**config.mk**
```make
export PLATFORM = ihp-sg13g2
export DESIGN_NAME = frame_mux_seq
export DESIGN_NICKNAME = d
export VERILOG_FILES = /design/src/rtl/frame_mux_pkg.sv /design/src/rtl/frame_mux_sel_ctrl.sv /design/src/rtl/frame_mux_seq.sv
export SDC_FILE = /design/constraint.sdc
export NUM_CORES = 1
export LEC_CHECK = 0
export BUFFER_PORTS_ARGS = -buffer_cell sg13g2_buf_2
export CELL_PAD_IN_SITES_DETAIL_PLACEMENT = 2
export CELL_PAD_IN_SITES_GLOBAL_PLACEMENT = 2
export CORE_MARGIN = 24
export CORE_UTILIZATION = 32
export DETAILED_ROUTE_END_ITERATION = 7
export PLACE_DENSITY = 0.93
export SETUP_SLACK_MARGIN = 0.05
export SKIP_CTS_REPAIR_TIMING = 1
export SLEW_MARGIN = 20
export SYNTH_ARGS = -nofsm -noshare
export SYNTH_HDL_FRONTEND = slang
export SYNTH_HIERARCHICAL = 1
export SYNTH_SLANG_ARGS = --single-unit
```
**constraint.sdc**
```tcl
create_clock -name Clk -period 3.1 [get_ports Clk]
set_input_delay 0.93 -clock Clk [delete_from_list [all_inputs] [get_ports Clk]]
set_output_delay 0.93 -clock Clk [all_outputs]
set_load 0.02 [all_outputs]
```
**src/rtl/frame_mux_pkg.sv**
```systemverilog
// Shared types for the frame-synchronous source selector: the applied-state
// encoding and the selection request record held in the pending register.
package frame_mux_pkg;

    // Widest buffer index ever needed (up to 16 buffers).
    localparam int MAX_SEL_W = 4;

    typedef enum logic {
        ST_BLANK = 1'b0,
        ST_SHOW  = 1'b1
    } state_e;

    typedef struct packed {
        logic                 blank;
        logic [MAX_SEL_W-1:0] idx;
    } sel_req_t;

    // A request is usable when it asks for blank or names an existing buffer.
    function automatic logic req_is_legal(input logic blank,
                                          input logic [MAX_SEL_W-1:0] idx,
                                          input int num_buf);
        return blank || (int'(idx) < num_buf);
    endfunction

endpackage

```
**src/rtl/frame_mux_sel_ctrl.sv**
```systemverilog
// Selection control: latches requests, applies them only at frame boundaries,
// and raises the SwapAck / SelErr pulses. Also exports the selection that is
// in force for the current cycle so the datapath can bypass on FrameStart.
module frame_mux_sel_ctrl
    import frame_mux_pkg::*;
#(
    parameter int NUM_BUF = 2,
    parameter int SEL_W   = 1
) (
    input  logic             clk,
    input  logic             srst,
    input  logic             frame_start_i,
    input  logic             req_valid_i,
    input  logic             req_blank_i,
    input  logic [SEL_W-1:0] req_idx_i,
    output logic             eff_blank_o,
    output logic [SEL_W-1:0] eff_sel_o,
    output logic             blanked_o,
    output logic [SEL_W-1:0] active_sel_o,
    output logic             pending_o,
    output logic             swap_ack_o,
    output logic             sel_err_o
);

    state_e           state_q, state_d;
    logic [SEL_W-1:0] sel_q, sel_d;
    logic             pend_valid_q, pend_valid_d;
    sel_req_t         pend_req_q, pend_req_d;
    logic             swap_ack_q;
    logic             sel_err_q;

    sel_req_t new_req;
    sel_req_t apply_req;
    logic     req_legal;
    logic     req_illegal;
    logic     apply;
    // Upper index bits are always zero for legal requests; only the low
    // SEL_W bits drive the selection.
    logic     unused_idx_bits;

    assign new_req.blank = req_blank_i;
    assign new_req.idx   = MAX_SEL_W'(req_idx_i);

    assign req_legal   = req_valid_i &&  req_is_legal(req_blank_i, new_req.idx, NUM_BUF);
    assign req_illegal = req_valid_i && !req_is_legal(req_blank_i, new_req.idx, NUM_BUF);

    // A same-cycle legal request beats the older pending one.
    assign apply     = frame_start_i && (pend_valid_q || req_legal);
    assign apply_req = req_legal ? new_req : pend_req_q;

    assign unused_idx_bits = ^apply_req.idx;

    // Next applied selection and pending-register update.
    always_comb begin
        state_d      = state_q;
        sel_d        = sel_q;
        pend_valid_d = pend_valid_q;
        pend_req_d   = pend_req_q;
        if (apply) begin
            state_d      = apply_req.blank ? ST_BLANK : ST_SHOW;
            if (!apply_req.blank) begin
                sel_d = apply_req.idx[SEL_W-1:0];
            end
            pend_valid_d = 1'b0;
        end else if (req_legal) begin
            pend_valid_d = 1'b1;
            pend_req_d   = new_req;
        end
    end

    // Applied selection, pending request and status pulses.
    always_ff @(posedge clk) begin
        if (srst) begin
            state_q      <= ST_BLANK;
            sel_q        <= '0;
            pend_valid_q <= 1'b0;
            pend_req_q   <= '0;
            swap_ack_q   <= 1'b0;
            sel_err_q    <= 1'b0;
        end else begin
            state_q      <= state_d;
            sel_q        <= sel_d;
            pend_valid_q <= pend_valid_d;
            pend_req_q   <= pend_req_d;
            swap_ack_q   <= apply;
            sel_err_q    <= req_illegal;
        end
    end

    // The next-state selection is already valid on the FrameStart cycle.
    assign eff_blank_o  = (state_d == ST_BLANK);
    assign eff_sel_o    = sel_d;
    assign blanked_o    = (state_q == ST_BLANK);
    assign active_sel_o = sel_q;
    assign pending_o    = pend_valid_q;
    assign swap_ack_o   = swap_ack_q;
    assign sel_err_o    = sel_err_q;

endmodule

```
**src/rtl/frame_mux_seq.sv**
```systemverilog
// Registered frame-synchronous source selector: picks one of NUM_BUF pixel
// buffers or the blank level, switching only at FrameStart.
// Optional build macro FRAME_MUX_TESTPAT_EN: while blanked, output an 8-bit
// ramp that counts PixValid cycles from each FrameStart instead of BLANK_VAL.
module frame_mux_seq
    import frame_mux_pkg::*;
#(
    parameter int                DATA_W    = 8,
    parameter int                NUM_BUF   = 2,
    parameter logic [DATA_W-1:0] BLANK_VAL = '0,
    localparam int               SEL_W     = (NUM_BUF > 1) ? $clog2(NUM_BUF) : 1
) (
    input  logic                      Clk,
    input  logic                      Reset,
    input  logic [NUM_BUF*DATA_W-1:0] BufData,
    input  logic                      PixValid,
    input  logic                      FrameStart,
    input  logic                      SelReqValid,
    input  logic                      SelReqBlank,
    input  logic [SEL_W-1:0]          SelReqIdx,
    output logic [DATA_W-1:0]         FrameIn,
    output logic                      FrameValid,
    output logic [SEL_W-1:0]          ActiveSel,
    output logic                      Blanked,
    output logic                      Pending,
    output logic                      SwapAck,
    output logic                      SelErr
);

    localparam int NUM_SLOTS = 1 << SEL_W;

    logic             eff_blank;
    logic [SEL_W-1:0] eff_sel;
    logic [DATA_W-1:0] buf_arr [NUM_SLOTS];
    logic [DATA_W-1:0] blank_pix;
    logic [DATA_W-1:0] frame_in_q, frame_in_d;
    logic              frame_valid_q;

    frame_mux_sel_ctrl #(
        .NUM_BUF (NUM_BUF),
        .SEL_W   (SEL_W)
    ) u_sel_ctrl (
        .clk           (Clk),
        .srst          (Reset),
        .frame_start_i (FrameStart),
        .req_valid_i   (SelReqValid),
        .req_blank_i   (SelReqBlank),
        .req_idx_i     (SelReqIdx),
        .eff_blank_o   (eff_blank),
        .eff_sel_o     (eff_sel),
        .blanked_o     (Blanked),
        .active_sel_o  (ActiveSel),
        .pending_o     (Pending),
        .swap_ack_o    (SwapAck),
        .sel_err_o     (SelErr)
    );

    // Unpack the buffer bus; unused slots (non power-of-two NUM_BUF) read zero.
    genvar gi;
    generate
        for (gi = 0; gi < NUM_SLOTS; gi++) begin : g_slot
            if (gi < NUM_BUF) begin : g_used
                assign buf_arr[gi] = BufData[gi*DATA_W +: DATA_W];
            end else begin : g_pad
                assign buf_arr[gi] = '0;
            end
        end
    endgenerate

`ifdef FRAME_MUX_TESTPAT_EN
    logic [7:0] ramp_q, ramp_d, ramp_cur;

    // Pixel index within the frame: zero on the FrameStart pixel itself.
    assign ramp_cur  = FrameStart ? 8'd0 : ramp_q;
    assign ramp_d    = ramp_cur + {7'd0, PixValid};
    assign blank_pix = DATA_W'(ramp_cur);

    // Ramp counter advances once per valid pixel slot.
    always_ff @(posedge Clk) begin
        if (Reset) begin
            ramp_q <= 8'd0;
        end else begin
            ramp_q <= ramp_d;
        end
    end
`else
    assign blank_pix = BLANK_VAL;
`endif

    // Source mux; uses the selection in force this cycle (bypassed at FrameStart).
    always_comb begin
        frame_in_d = eff_blank ? blank_pix : buf_arr[eff_sel];
    end

    // One-cycle output register for pixel and valid.
    always_ff @(posedge Clk) begin
        if (Reset) begin
            frame_in_q    <= BLANK_VAL;
            frame_valid_q <= 1'b0;
        end else begin
            frame_in_q    <= frame_in_d;
            frame_valid_q <= PixValid;
        end
    end

    assign FrameIn    = frame_in_q;
    assign FrameValid = frame_valid_q;

endmodule

```
==> results of run 1 <==
## power by group
part	switching [mW]	total, mW	internal, mW
Clock	0.0430	0.0759	0.0328
Combinational	0.0285	0.0515	0.0230
Sequential	0.00275	0.275	0.272
## state kept, by name, indices dropped and copies added (netlist names)
register	cells
FrameIn	8
u_sel_ctrl/pend_req_q	2
u_sel_ctrl/active_sel_o	1
u_sel_ctrl/state_q	1
u_sel_ctrl/pending_o	1
FrameValid	1
u_sel_ctrl/swap_ack_o	1
## how the worst max path moves through the flow
| stage | start | depth (start not counted) | endpoint | slack (ns) |
|---|---|---|---|---|
| 6_report | SelReqValid | 7 | FrameIn[4] | 1.22 |
| 5_1_grt | SelReqValid | 7 | FrameIn[4] | 1.16 |
| 4_1_cts | SelReqValid | 7 | FrameIn[4] | 1.21 |
| 3_5_place_dp | SelReqValid | 7 | FrameIn[4] | 1.04 |
| 3_3_place_gp | SelReqValid | 7 | FrameIn[7] | 1.18 |
| 2_1_floorplan | SelReqValid | 6 | FrameIn[3] | 1.34 |
## cell families (layout without fill, tap and decap cells)
kind of cell	count (synthesis)	in the layout
simple gates	38	38
mux	1	1
other cells	3	16
compound gates	13	13
buf+inv	7	47
flops	15	15
## per-stage QoR
step	util (%)	std cells
2_1_floorplan	-	90
3_5_place_dp	44.3	124
5_1_grt	45.6	130
4_1_cts	45.6	130
6_report	45.6	130
3_3_place_gp	44.3	124
## per-layer routing
| metal | wire length (µm) | up-vias | part of all wire, % | GRT usage (%) |
|---|---|---|---|---|
| Metal1 | - | 352 | - | - |
| Metal2 | 2370 | 255 | 70 | 11.9 |
| Metal3 | 1030 | 2 | 30 | 4.44 |
| Metal4 | 2 | 0 | 0.059 | 0 |
| Metal5 | 0 | - | 0 | 0 |
## critical path: stages
cell and delay [ns]:
sg13g2_buf_2 0.10, sg13g2_nor2b_1 0.07, sg13g2_a221oi_1 0.13, sg13g2_nor3_1 0.30, sg13g2_buf_1 0.22, sg13g2_nand2b_1 0.12
sg13g2_a21oi_2 0.06
## cell type report
type                    count  area (µm²)  share of cell area, %
clock inverters             1        5.44                  0.302
repair buffers             37         332                   18.4
clock buffers               5        45.4                   2.52
multi-input cells          52         546                   30.3
flip-flops and latches     15         735                   40.8
tie cells                  16         116                   6.45
inverters                   4        21.8                   1.21
## cells in the final DEF, fill, tap and decap left out
master           instances
sg13g2_nand2_1           9
sg13g2_nor4_2            2
sg13g2_or2_2             1
sg13g2_buf_1             2
sg13g2_nand3_1           2
sg13g2_a21oi_2           9
sg13g2_dfrbpq_1         15
sg13g2_tiehi            15
sg13g2_o21ai_1           2
sg13g2_tielo             1
sg13g2_nand2b_1         12
sg13g2_a21oi_1           1
sg13g2_nor2b_2           1
sg13g2_buf_2            40
sg13g2_nor3_1            4
sg13g2_inv_1             5
sg13g2_mux2_1            1
sg13g2_nor2_1            2
sg13g2_nor2b_1           2
sg13g2_or2_1             3
sg13g2_a221oi_1          1
==> metrics.txt, run 1 <==
# TYPE chip_impl_metric gauge
chip_impl_info{name="run_status",value="completed"} 1
chip_impl_metric{name="source_to_sink_clock_delay_at_the_later_pin_of_the_worst_skew_pair",unit="ns"} 0.19
chip_impl_info{name="synth_comb_area_leader",value="simple AND/OR/NAND/NOR gates"} 1
chip_impl_metric{name="rr_worst_depth",unit=""} 6
chip_impl_metric{name="avgSynthCellArea",unit="µm²"} 17.9
chip_impl_metric{name="wl",unit="µm"} 3400
chip_impl_metric{name="hold_ws",unit="ns"} 0.336
chip_impl_metric{name="place.gp.congestion",unit=""} 0.490
chip_impl_info{name="setup.worst_path.start_class",value="input pin"} 1
chip_impl_metric{name="antenna-diode-count",unit=""} 0
chip_impl_metric{name="period_share",unit="%"} 60.5
chip_impl_metric{name="holdPathStages",unit=""} 2
chip_impl_info{name="synth.top_cells.by_area",value="sg13g2_dfrbpq_1 (53%), sg13g2_a21oi_2 (9.5%), sg13g2_nand2b_1 (7.9%)"} 1
chip_impl_metric{name="design.core.area",unit="µm²"} 3950
chip_impl_info{name="dominantRegCellSynth",value="sg13g2_dfrbpq_1"} 1
chip_impl_metric{name="effective_utilization_at_floorplan",unit="%"} 34.9
chip_impl_metric{name="relative_slew_slack",unit="%"} 87.6
chip_impl_info{name="timing.rr.end",value="FrameIn[4]"} 1
chip_impl_metric{name="detailed_place.area",unit="µm²"} 1750
chip_impl_metric{name="first_iter_violations",unit=""} 56
chip_impl_info{name="rsz0062_at_grt",value="no"} 1
chip_impl_info{name="end_kind",value="flop"} 1
chip_impl_metric{name="place.port_buffers",unit=""} 35
chip_impl_metric{name="cts_sinks",unit=""} 15
chip_impl_metric{name="timing_max_transition_violations_final",unit=""} 0
chip_impl_metric{name="vias",unit=""} 609
chip_impl_info{name="synth.most_common_cell",value="sg13g2_dfrbpq_1"} 1
chip_impl_metric{name="worst-path-max-fanout",unit=""} 8
chip_impl_metric{name="maxCapViolations",unit=""} 0
chip_impl_info{name="cts.root.buffer_cell",value="sg13g2_buf_2"} 1
chip_impl_metric{name="critical_path_required",unit="ns"} 3.15
chip_impl_metric{name="cts_buffer_depth",unit=""} 2
chip_impl_metric{name="synthesized_area_fraction_occupied_by_ao_oa_aoi_and_oai_cells",unit="%"} 12.5
chip_impl_metric{name="antenna_found_initial",unit=""} 0
chip_impl_info{name="synth.largest_area_cell",value="sg13g2_dfrbpq_1"} 1
chip_impl_metric{name="num_rows",unit=""} 16
chip_impl_metric{name="drt_pass1_iterations",unit=""} 4
chip_impl_metric{name="synthToLayoutAreaGrowth",unit="%"} 30.7
chip_impl_info{name="ys_top_cells_by_count",value="sg13g2_dfrbpq_1 (15), sg13g2_nand2b_1 (12), sg13g2_a21oi_2 (9), sg13g2_nand2_1 (9)"} 1
chip_impl_metric{name="worst_slew_pin_slew",unit="ns"} 0.310
chip_impl_metric{name="cts_max_level",unit=""} 2
chip_impl_info{name="timing.hold.worst_endpoint",value="u_sel_ctrl/pend_req_q[0]"} 1
chip_impl_info{name="critPathKind",value="input pin to flop"} 1
chip_impl_metric{name="netlist.area_leader.share",unit="%"} 53.3
chip_impl_info{name="cts_tree",value="built"} 1
chip_impl_metric{name="finalSetupViolCount",unit=""} 0
chip_impl_metric{name="timing.final.ws_setup",unit="ns"} 1.22
chip_impl_metric{name="max_fanout_violation_count",unit=""} 0
chip_impl_metric{name="grt_max_degree",unit=""} 9
chip_impl_metric{name="io_pins",unit=""} 37
chip_impl_metric{name="nets",unit=""} 154
chip_impl_metric{name="netlist_area",unit="µm²"} 1380
chip_impl_metric{name="total_drc_errors_in_the_routed_layout",unit=""} 0
chip_impl_metric{name="finalWorstPathRequiredPeriod",unit="ns"} 1.88
chip_impl_info{name="hp-class",value="flop to flop"} 1
chip_impl_metric{name="irDropWorstVdd",unit="mV"} 2.02
chip_impl_metric{name="drt.antenna.violating_nets",unit=""} 0
chip_impl_metric{name="wl_per_cell",unit="µm"} 26.2
chip_impl_metric{name="cp.arrival",unit="ns"} 1.93
chip_impl_metric{name="clk_pin_slew_worst_paths",unit="ns"} 0.05
chip_impl_metric{name="setup_skew",unit="ns"} 0.0106
chip_impl_metric{name="synth_cell_type_count",unit=""} 21
chip_impl_metric{name="area_of_all_placed_cells_without_fillers",unit="µm²"} 1800
chip_impl_metric{name="synth_xor_area_share",unit="%"} 0
chip_impl_metric{name="groute.usage.overall",unit="%"} 3.86
chip_impl_metric{name="post_synth_and_or_nand_nor_area_fraction",unit="%"} 25.8
chip_impl_metric{name="p_total",unit="mW"} 0.402
chip_impl_metric{name="layout-drive-gt1-share",unit="%"} 40.8
chip_impl_metric{name="synth.ff_latch_count",unit=""} 15
chip_impl_metric{name="place_hpwl",unit="µm"} 2910
chip_impl_metric{name="synth-warning-count",unit=""} 4
chip_impl_metric{name="die_x",unit="µm"} 114
chip_impl_metric{name="wire_length_of_the_first_global_routing_pass",unit="µm"} 5010
chip_impl_metric{name="synth.area.mux_share",unit="%"} 1.32
chip_impl_metric{name="cts_buffers",unit=""} 5
chip_impl_metric{name="reg2reg_setup_slack",unit="ns"} 1.77
chip_impl_metric{name="tapcell.inserted",unit=""} 0
chip_impl_metric{name="viasPerCell",unit=""} 4.68
chip_impl_info{name="worst_r2r_start",value="u_sel_ctrl/pending_o"} 1
chip_impl_metric{name="synthesis.instances",unit=""} 77
chip_impl_metric{name="fp.dieH",unit="µm"} 114
chip_impl_metric{name="final.fill_count",unit=""} 285
chip_impl_metric{name="pwr_density_cell",unit="nW/µm²"} 223
chip_impl_metric{name="grt_overflow_total",unit=""} 0
chip_impl_metric{name="summed_negative_setup_slack_over_all_endpoints",unit="ns"} 0
chip_impl_metric{name="static-leakage-power",unit="nW"} 136
chip_impl_metric{name="final_report_hold_violation_count",unit=""} 0
chip_impl_info{name="worstHoldStart",value="u_sel_ctrl/pend_req_q[0]"} 1
chip_impl_metric{name="design.die.area",unit="µm²"} 12900
chip_impl_metric{name="pre_cts_ws",unit="ns"} 1.04
chip_impl_metric{name="max_clock_freq",unit="MHz"} 533
chip_impl_metric{name="grt_pass1_vias",unit=""} 687
chip_impl_metric{name="synth.yosys.seq_area_share",unit="%"} 53.3
Note: power is estimated with default switching activity, not from simulation.
==> run 2, diff against run 1 <==
--- a/config.mk
+++ b/config.mk
@@ -9,9 +9,9 @@
 export CELL_PAD_IN_SITES_DETAIL_PLACEMENT = 2
 export CELL_PAD_IN_SITES_GLOBAL_PLACEMENT = 2
 export CORE_MARGIN = 24
-export CORE_UTILIZATION = 32
+export CORE_UTILIZATION = 29
 export DETAILED_ROUTE_END_ITERATION = 7
-export PLACE_DENSITY = 0.93
+export PLACE_DENSITY = 0.86
 export SETUP_SLACK_MARGIN = 0.05
 export SKIP_CTS_REPAIR_TIMING = 1
 export SLEW_MARGIN = 20
==> constraint.sdc (replaced) <==
create_clock -name Clk -period 1.9 [get_ports Clk]
set_input_delay 0.57 -clock Clk [delete_from_list [all_inputs] [get_ports Clk]]
set_output_delay 0.57 -clock Clk [all_outputs]
set_load 0.02 [all_outputs]
==> run 2 against run 1 <==
Effect of this change:
- core utilization fell by 4.8 points
- largest cell class unchanged
- hold slack got worse by 0.011 ns
- combinational power increased by 61%
- via count grew 0.82%
- critical endpoint is now FrameIn[2]
- global-route usage down 0.40 points
==> metrics.txt, run 2 (synthesized netlist as in run 1, its figures left out) <==
# TYPE chip_impl_metric gauge
chip_impl_info{name="run_status",value="completed"} 1
chip_impl_metric{name="viasPerCell",unit=""} 4.72
chip_impl_metric{name="wl",unit="µm"} 3220
chip_impl_metric{name="io_pins",unit=""} 37
chip_impl_metric{name="instances_no_fill",unit=""} 130
chip_impl_metric{name="antenna_found_initial",unit=""} 0
chip_impl_metric{name="internal_dissipation",unit="mW"} 0.535
chip_impl_info{name="cts_tree",value="built"} 1
chip_impl_metric{name="irDropWorstVdd",unit="mV"} 3.37
chip_impl_metric{name="nets",unit=""} 154
chip_impl_metric{name="cp.arrival",unit="ns"} 1.40
chip_impl_info{name="cts.root.buffer_cell",value="sg13g2_buf_2"} 1
chip_impl_metric{name="layout-drive-gt1-share",unit="%"} 40.8
chip_impl_metric{name="cts_sinks",unit=""} 15
chip_impl_metric{name="static-leakage-power",unit="nW"} 164
chip_impl_metric{name="first_iter_violations",unit=""} 46
chip_impl_metric{name="clk_pin_slew_worst_paths",unit="ns"} 0.05
chip_impl_metric{name="timing.final.ws_setup",unit="ns"} 0.556
chip_impl_info{name="timing.critical_path.max_delay_family",value="simple AND/OR/NAND/NOR gates"} 1
chip_impl_metric{name="grt_pass1_vias",unit=""} 699
chip_impl_info{name="critPathKind",value="input pin to flop"} 1
chip_impl_metric{name="fp.dieH",unit="µm"} 117
chip_impl_info{name="mostFrequentLayoutCells",value="sg13g2_buf_2 (40), sg13g2_dfrbpq_1 (15), sg13g2_tiehi (15), sg13g2_nand2b_1 (12)"} 1
chip_impl_metric{name="place.gp.congestion",unit=""} 0.502
chip_impl_metric{name="maxCapViolations",unit=""} 0
chip_impl_metric{name="effective_utilization_at_floorplan",unit="%"} 31.3
chip_impl_metric{name="pwr_density_cell",unit="nW/µm²"} 363
chip_impl_info{name="crit_chain",value="buf_2, nor2b_1, a221oi_1, nor3_1, buf_1, nand2b_1, a21oi_2"} 1
chip_impl_metric{name="worst_slew_pin_slew",unit="ns"} 0.246
chip_impl_metric{name="drt_pass1_iterations",unit=""} 3
chip_impl_metric{name="source_to_sink_clock_delay_at_the_later_pin_of_the_worst_skew_pair",unit="ns"} 0.18
chip_impl_metric{name="timing_max_transition_violations_final",unit=""} 0
chip_impl_metric{name="pwr-share-clk",unit="%"} 18.8
chip_impl_info{name="end_kind",value="flop"} 1
chip_impl_metric{name="summed_negative_setup_slack_over_all_endpoints",unit="ns"} 0
chip_impl_metric{name="relative_slew_slack",unit="%"} 90.2
chip_impl_info{name="setup.worst_path.start_class",value="input pin"} 1
chip_impl_info{name="critPathSlowestCell",value="sg13g2_buf_1"} 1
chip_impl_metric{name="period_share",unit="%"} 70.7
chip_impl_metric{name="max_fanout_violation_count",unit=""} 0
chip_impl_metric{name="finalWorstPathRequiredPeriod",unit="ns"} 1.34
chip_impl_info{name="hp-class",value="flop to flop"} 1
chip_impl_metric{name="drt.antenna.violating_nets",unit=""} 0
chip_impl_metric{name="holdPathStages",unit=""} 2
chip_impl_metric{name="sequentialPowerShare",unit="%"} 68.6
chip_impl_metric{name="placed_cells",unit=""} 124
chip_impl_metric{name="synthToLayoutAreaGrowth",unit="%"} 30.7
chip_impl_metric{name="pre_cts_ws",unit="ns"} 0.357
chip_impl_metric{name="worstSetupPathDepth",unit=""} 7
chip_impl_metric{name="design.die.area",unit="µm²"} 13700
chip_impl_metric{name="finalSetupViolCount",unit=""} 0
chip_impl_metric{name="critical_path_required",unit="ns"} 1.95
chip_impl_metric{name="cts_buffer_depth",unit=""} 2
chip_impl_info{name="most_common_library_cell_in_the_layout_ignoring_fill_and_taps",value="sg13g2_buf_2"} 1
chip_impl_metric{name="worst-path-max-fanout",unit=""} 8
chip_impl_metric{name="rr_worst_depth",unit=""} 6
chip_impl_metric{name="hold_ws",unit="ns"} 0.325
chip_impl_metric{name="tapcell.inserted",unit=""} 0
chip_impl_metric{name="antenna-diode-count",unit=""} 0
chip_impl_metric{name="switching_part_of_the_total",unit="%"} 18.1
chip_impl_metric{name="place.port_buffers",unit=""} 35
chip_impl_metric{name="die_x",unit="µm"} 117
chip_impl_metric{name="vias",unit=""} 614
chip_impl_metric{name="critical_path_buf_inv_count",unit=""} 2
chip_impl_metric{name="wire_length_of_the_first_global_routing_pass",unit="µm"} 5030
chip_impl_metric{name="final_report_hold_violation_count",unit=""} 0
chip_impl_metric{name="pwr-share-comb",unit="%"} 12.7
chip_impl_metric{name="total_drc_errors_in_the_routed_layout",unit=""} 0
chip_impl_metric{name="detailed_place.area",unit="µm²"} 1750
chip_impl_metric{name="area_of_all_placed_cells_without_fillers",unit="µm²"} 1800
chip_impl_metric{name="cts_buffers",unit=""} 5
chip_impl_metric{name="grt_max_degree",unit=""} 9
chip_impl_metric{name="design.core.area",unit="µm²"} 4410
chip_impl_metric{name="power_switching",unit="mW"} 0.119
chip_impl_metric{name="setup_skew",unit="ns"} 0.00604
chip_impl_metric{name="groute.usage.overall",unit="%"} 3.46
chip_impl_metric{name="max_clock_freq",unit="MHz"} 744
chip_impl_metric{name="largest_register_ff_count",unit=""} 8
chip_impl_metric{name="num_rows",unit=""} 17
chip_impl_info{name="rsz0062_at_grt",value="no"} 1
chip_impl_metric{name="cts_max_level",unit=""} 2
chip_impl_metric{name="max_stage_delay",unit="ns"} 0.19
chip_impl_metric{name="grt_overflow_total",unit=""} 0
chip_impl_metric{name="wl_per_cell",unit="µm"} 24.8
chip_impl_metric{name="place_hpwl",unit="µm"} 2730
run 2: cell counts in the layout (fill, tap and decap cells not counted):
Identical to the previous run, type by type.
run 2: path summary, 6_finish.rpt:
path,from,endpoint,slack (ns)
setup / recovery,SelReqValid,FrameIn[2],0.56
hold / removal,u_sel_ctrl/pend_req_q[0],u_sel_ctrl/pend_req_q[0],0.32
setup reg to reg,u_sel_ctrl/pending_o,FrameIn[2],0.74
hold reg to reg,u_sel_ctrl/pend_req_q[0],u_sel_ctrl/pend_req_q[0],0.32
run 2: metrics by stage:
step	total power [mW]	utilization, %
after floorplan	0.506	-
after global placement	0.535	39.7
after detailed placement	0.538	39.7
after CTS	0.662	40.8
after global routing	0.684	40.8
final	0.654	40.8
run 2: worst min-delay path: cells and delay by family, from the launching register on:
kind             cells  cell delay (ns)
flip-flops           1             0.20
AO/OA/AOI/OAI        1             0.05
AND/OR/NAND/NOR      1             0.04
run 2: power by group through the flow:
stage          logic [mW]  registers, mW  clock network (mW)
4_1_cts            0.0846          0.448               0.130
3_3_place_gp       0.0808          0.454                   0
6_report           0.0830          0.448               0.123
5_1_grt            0.0932          0.449               0.142
2_1_floorplan      0.0457          0.460                   0
3_5_place_dp       0.0842          0.454                   0
run 2: layout make-up:
type	count	area [µm²]
sequential	15	735
clock buffer	5	45.4
multi-input combinational	52	546
clock inverter	1	5.44
inverter	4	21.8
fill	320	2610
tie	16	116
timing repair buffer	37	332
run 2: routing by layer:
layer | global-route usage, % | routed length, µm | up-vias
Metal3 | 4.14 | 1080 | 6
Metal1 | - | - | 353
Metal4 | 0 | 15 | 0
Metal5 | 0 | 0 | -
Metal2 | 10.5 | 2120 | 255
==> run 3, diff against run 2 <==
--- a/config.mk
+++ b/config.mk
@@ -9,9 +9,9 @@
 export CELL_PAD_IN_SITES_DETAIL_PLACEMENT = 2
 export CELL_PAD_IN_SITES_GLOBAL_PLACEMENT = 2
 export CORE_MARGIN = 24
-export CORE_UTILIZATION = 29
+export CORE_UTILIZATION = 27
 export DETAILED_ROUTE_END_ITERATION = 7
-export PLACE_DENSITY = 0.86
+export PLACE_DENSITY = 0.84
 export SETUP_SLACK_MARGIN = 0.05
 export SKIP_CTS_REPAIR_TIMING = 1
 export SLEW_MARGIN = 20
==> constraint.sdc (replaced) <==
create_clock -name Clk -period 1.2 [get_ports Clk]
set_input_delay 0.36 -clock Clk [delete_from_list [all_inputs] [get_ports Clk]]
set_output_delay 0.36 -clock Clk [all_outputs]
set_load 0.02 [all_outputs]
==> run 3 against run 2 <==
Effect of this change:
- design area grew 5.8%
- non-clock buffer count grew 7
- sequential cell count is the same
- register-to-register slack lost 0.58 ns
- die area grew 4.3%
- global-route usage grew 0.25 points
- first-iteration DRC count shrank 37%
- largest cell class unchanged
- clock power grew 130%
- wire length grew 13%
- sequential share of layout area shrank 2.3 points
==> metrics.txt, run 3 (synthesized netlist as in run 1, its figures left out) <==
# TYPE chip_impl_metric gauge
chip_impl_metric{name="synthToLayoutAreaGrowth",unit="%"} 38.3
chip_impl_metric{name="critical_path_required",unit="ns"} 1.26
chip_impl_metric{name="io_pins",unit=""} 37
chip_impl_metric{name="finalSetupViolCount",unit=""} 0
chip_impl_metric{name="grt_overflow_total",unit=""} 0
chip_impl_info{name="setup.worst_path.start_class",value="input pin"} 1
chip_impl_metric{name="cts_sinks",unit=""} 15
chip_impl_metric{name="design.die.area",unit="µm²"} 14300
chip_impl_info{name="worst_r2r_start",value="u_sel_ctrl/pending_o"} 1
chip_impl_metric{name="maxCapViolations",unit=""} 0
chip_impl_info{name="worst_setup_path_startpoint",value="SelReqValid"} 1
chip_impl_info{name="run_status",value="completed"} 1
chip_impl_metric{name="max_stage_delay",unit="ns"} 0.15
chip_impl_metric{name="critical_path_buf_inv_count",unit=""} 2
chip_impl_info{name="mostFrequentLayoutCells",value="sg13g2_buf_2 (37), sg13g2_dfrbpq_1 (15), sg13g2_tiehi (15), sg13g2_nand2b_1 (12)"} 1
chip_impl_info{name="timing.critical_path.max_delay_family",value="simple AND/OR/NAND/NOR gates"} 1
chip_impl_metric{name="place.gp.congestion",unit=""} 0.548
chip_impl_metric{name="num_rows",unit=""} 18
chip_impl_metric{name="max_fanout_violation_count",unit=""} 0
chip_impl_metric{name="drt_pass1_iterations",unit=""} 4
chip_impl_metric{name="wire_length_of_the_first_global_routing_pass",unit="µm"} 5350
chip_impl_metric{name="p_total",unit="mW"} 1.14
chip_impl_info{name="critPathSlowestCell",value="sg13g2_nor4_2"} 1
chip_impl_metric{name="die_x",unit="µm"} 119
chip_impl_metric{name="cts_buffer_depth",unit=""} 2
chip_impl_metric{name="grt_pass1_vias",unit=""} 743
chip_impl_metric{name="wl_per_cell",unit="µm"} 26.5
chip_impl_metric{name="final_report_hold_violation_count",unit=""} 0
chip_impl_metric{name="summed_negative_setup_slack_over_all_endpoints",unit="ns"} 0
chip_impl_metric{name="source_to_sink_clock_delay_at_the_later_pin_of_the_worst_skew_pair",unit="ns"} 0.18
chip_impl_metric{name="drt.antenna.violating_nets",unit=""} 0
chip_impl_info{name="hp-class",value="input pin to flop"} 1
chip_impl_metric{name="total_drc_errors_in_the_routed_layout",unit=""} 0
chip_impl_metric{name="worst_slew_pin_slew",unit="ns"} 0.205
chip_impl_info{name="worstHoldStart",value="PixValid"} 1
chip_impl_metric{name="timing.final.ws_setup",unit="ns"} 0.149
chip_impl_metric{name="detailed_place.area",unit="µm²"} 1820
chip_impl_info{name="end_kind",value="flop"} 1
chip_impl_info{name="rsz0062_at_grt",value="yes"} 1
chip_impl_metric{name="setup_skew",unit="ns"} 0.00338
chip_impl_metric{name="layout-drive-gt1-share",unit="%"} 41.6
chip_impl_metric{name="cts_max_level",unit=""} 2
chip_impl_metric{name="nets",unit=""} 161
chip_impl_metric{name="finalWorstPathRequiredPeriod",unit="ns"} 1.05
chip_impl_metric{name="effective_utilization_at_floorplan",unit="%"} 28.5
chip_impl_metric{name="viasPerCell",unit=""} 4.88
chip_impl_info{name="cts_tree",value="built"} 1
chip_impl_metric{name="largest_register_ff_count",unit=""} 8
chip_impl_metric{name="vias",unit=""} 668
chip_impl_metric{name="worst-path-max-fanout",unit=""} 8
chip_impl_metric{name="timing_max_transition_violations_final",unit=""} 0
chip_impl_info{name="cts.root.buffer_cell",value="sg13g2_buf_4"} 1
chip_impl_metric{name="area_of_all_placed_cells_without_fillers",unit="µm²"} 1910
chip_impl_metric{name="grt_max_degree",unit=""} 9
chip_impl_metric{name="place.port_buffers",unit=""} 35
chip_impl_metric{name="design.core.area",unit="µm²"} 4830
chip_impl_metric{name="hold_ws",unit="ns"} 0.330
chip_impl_metric{name="wl",unit="µm"} 3630
chip_impl_metric{name="pwr_density_cell",unit="nW/µm²"} 596
chip_impl_metric{name="antenna_found_initial",unit=""} 0
chip_impl_metric{name="pre_cts_ws",unit="ns"} -0.0414
chip_impl_metric{name="first_iter_violations",unit=""} 29
chip_impl_metric{name="place_hpwl",unit="µm"} 2970
chip_impl_metric{name="period_share",unit="%"} 87.6
chip_impl_metric{name="irDropWorstVdd",unit="mV"} 2.94
chip_impl_metric{name="cts_buffers",unit=""} 5
chip_impl_metric{name="tapcell.inserted",unit=""} 0
chip_impl_metric{name="groute.usage.overall",unit="%"} 3.71
chip_impl_metric{name="static-leakage-power",unit="nW"} 184
chip_impl_metric{name="max_clock_freq",unit="MHz"} 952
chip_impl_info{name="most_common_library_cell_in_the_layout_ignoring_fill_and_taps",value="sg13g2_buf_2"} 1
chip_impl_metric{name="cp.arrival",unit="ns"} 1.11
chip_impl_metric{name="antenna-diode-count",unit=""} 0
chip_impl_metric{name="fp.dieH",unit="µm"} 119
chip_impl_metric{name="relative_slew_slack",unit="%"} 91.8
chip_impl_metric{name="clk_pin_slew_worst_paths",unit="ns"} 0.03
chip_impl_info{name="crit_chain",value="buf_2, nand2b_1, nor4_2, nor3_2, buf_2, nand2b_1, a21oi_2"} 1
chip_impl_info{name="critPathKind",value="input pin to flop"} 1
-- run 3: per-layer routing --
metal	wire length, µm	vias up	track usage (%)
Metal2	1950	298	8.97
Metal1	-	370	-
Metal5	0	-	0
Metal3	1680	0	6.18
Metal4	0	0	0
-- run 3: path summary, 6_finish.rpt --
check	endpoint	slack, ns	depth (start not counted)
setup reg to reg	FrameIn[1]	0.16	6
hold / removal	FrameValid	0.33	2
setup / recovery	FrameIn[1]	0.15	7
hold reg to reg	u_sel_ctrl/pend_req_q[0]	0.33	2
-- run 3: layout make-up --
class / instances / area [µm²]
fill: 353 / 2930
sequential: 15 / 735
multi-input combinational: 52 / 553
timing repair buffer: 44 / 403
tie: 16 / 116
clock buffer: 5 / 72.6
inverter: 4 / 21.8
clock inverter: 1 / 5.44
-- run 3: power breakdown --
group	internal [mW]	switching [mW]
clock network	0.155	0.124
logic	0.0679	0.0772
registers	0.705	0.00693
-- run 3: worst register-to-register path, delay by kind of cell, from the launching register on --
| family | cells | stage delay [ns] |
|---|---|---|
| DFF | 1 | 0.24 |
| buffers and inverters | 1 | 0.15 |
| and+or+nand+nor | 3 | 0.36 |
| AOI/OAI and AO/OA | 2 | 0.17 |
-- run 3: through the flow --
stage / util, % / cells
floorplan: - / 90
global placement: 37.7 / 130
detailed placement: 37.7 / 130
CTS: 39.3 / 136
global route: 39.5 / 137
finish: 39.5 / 137
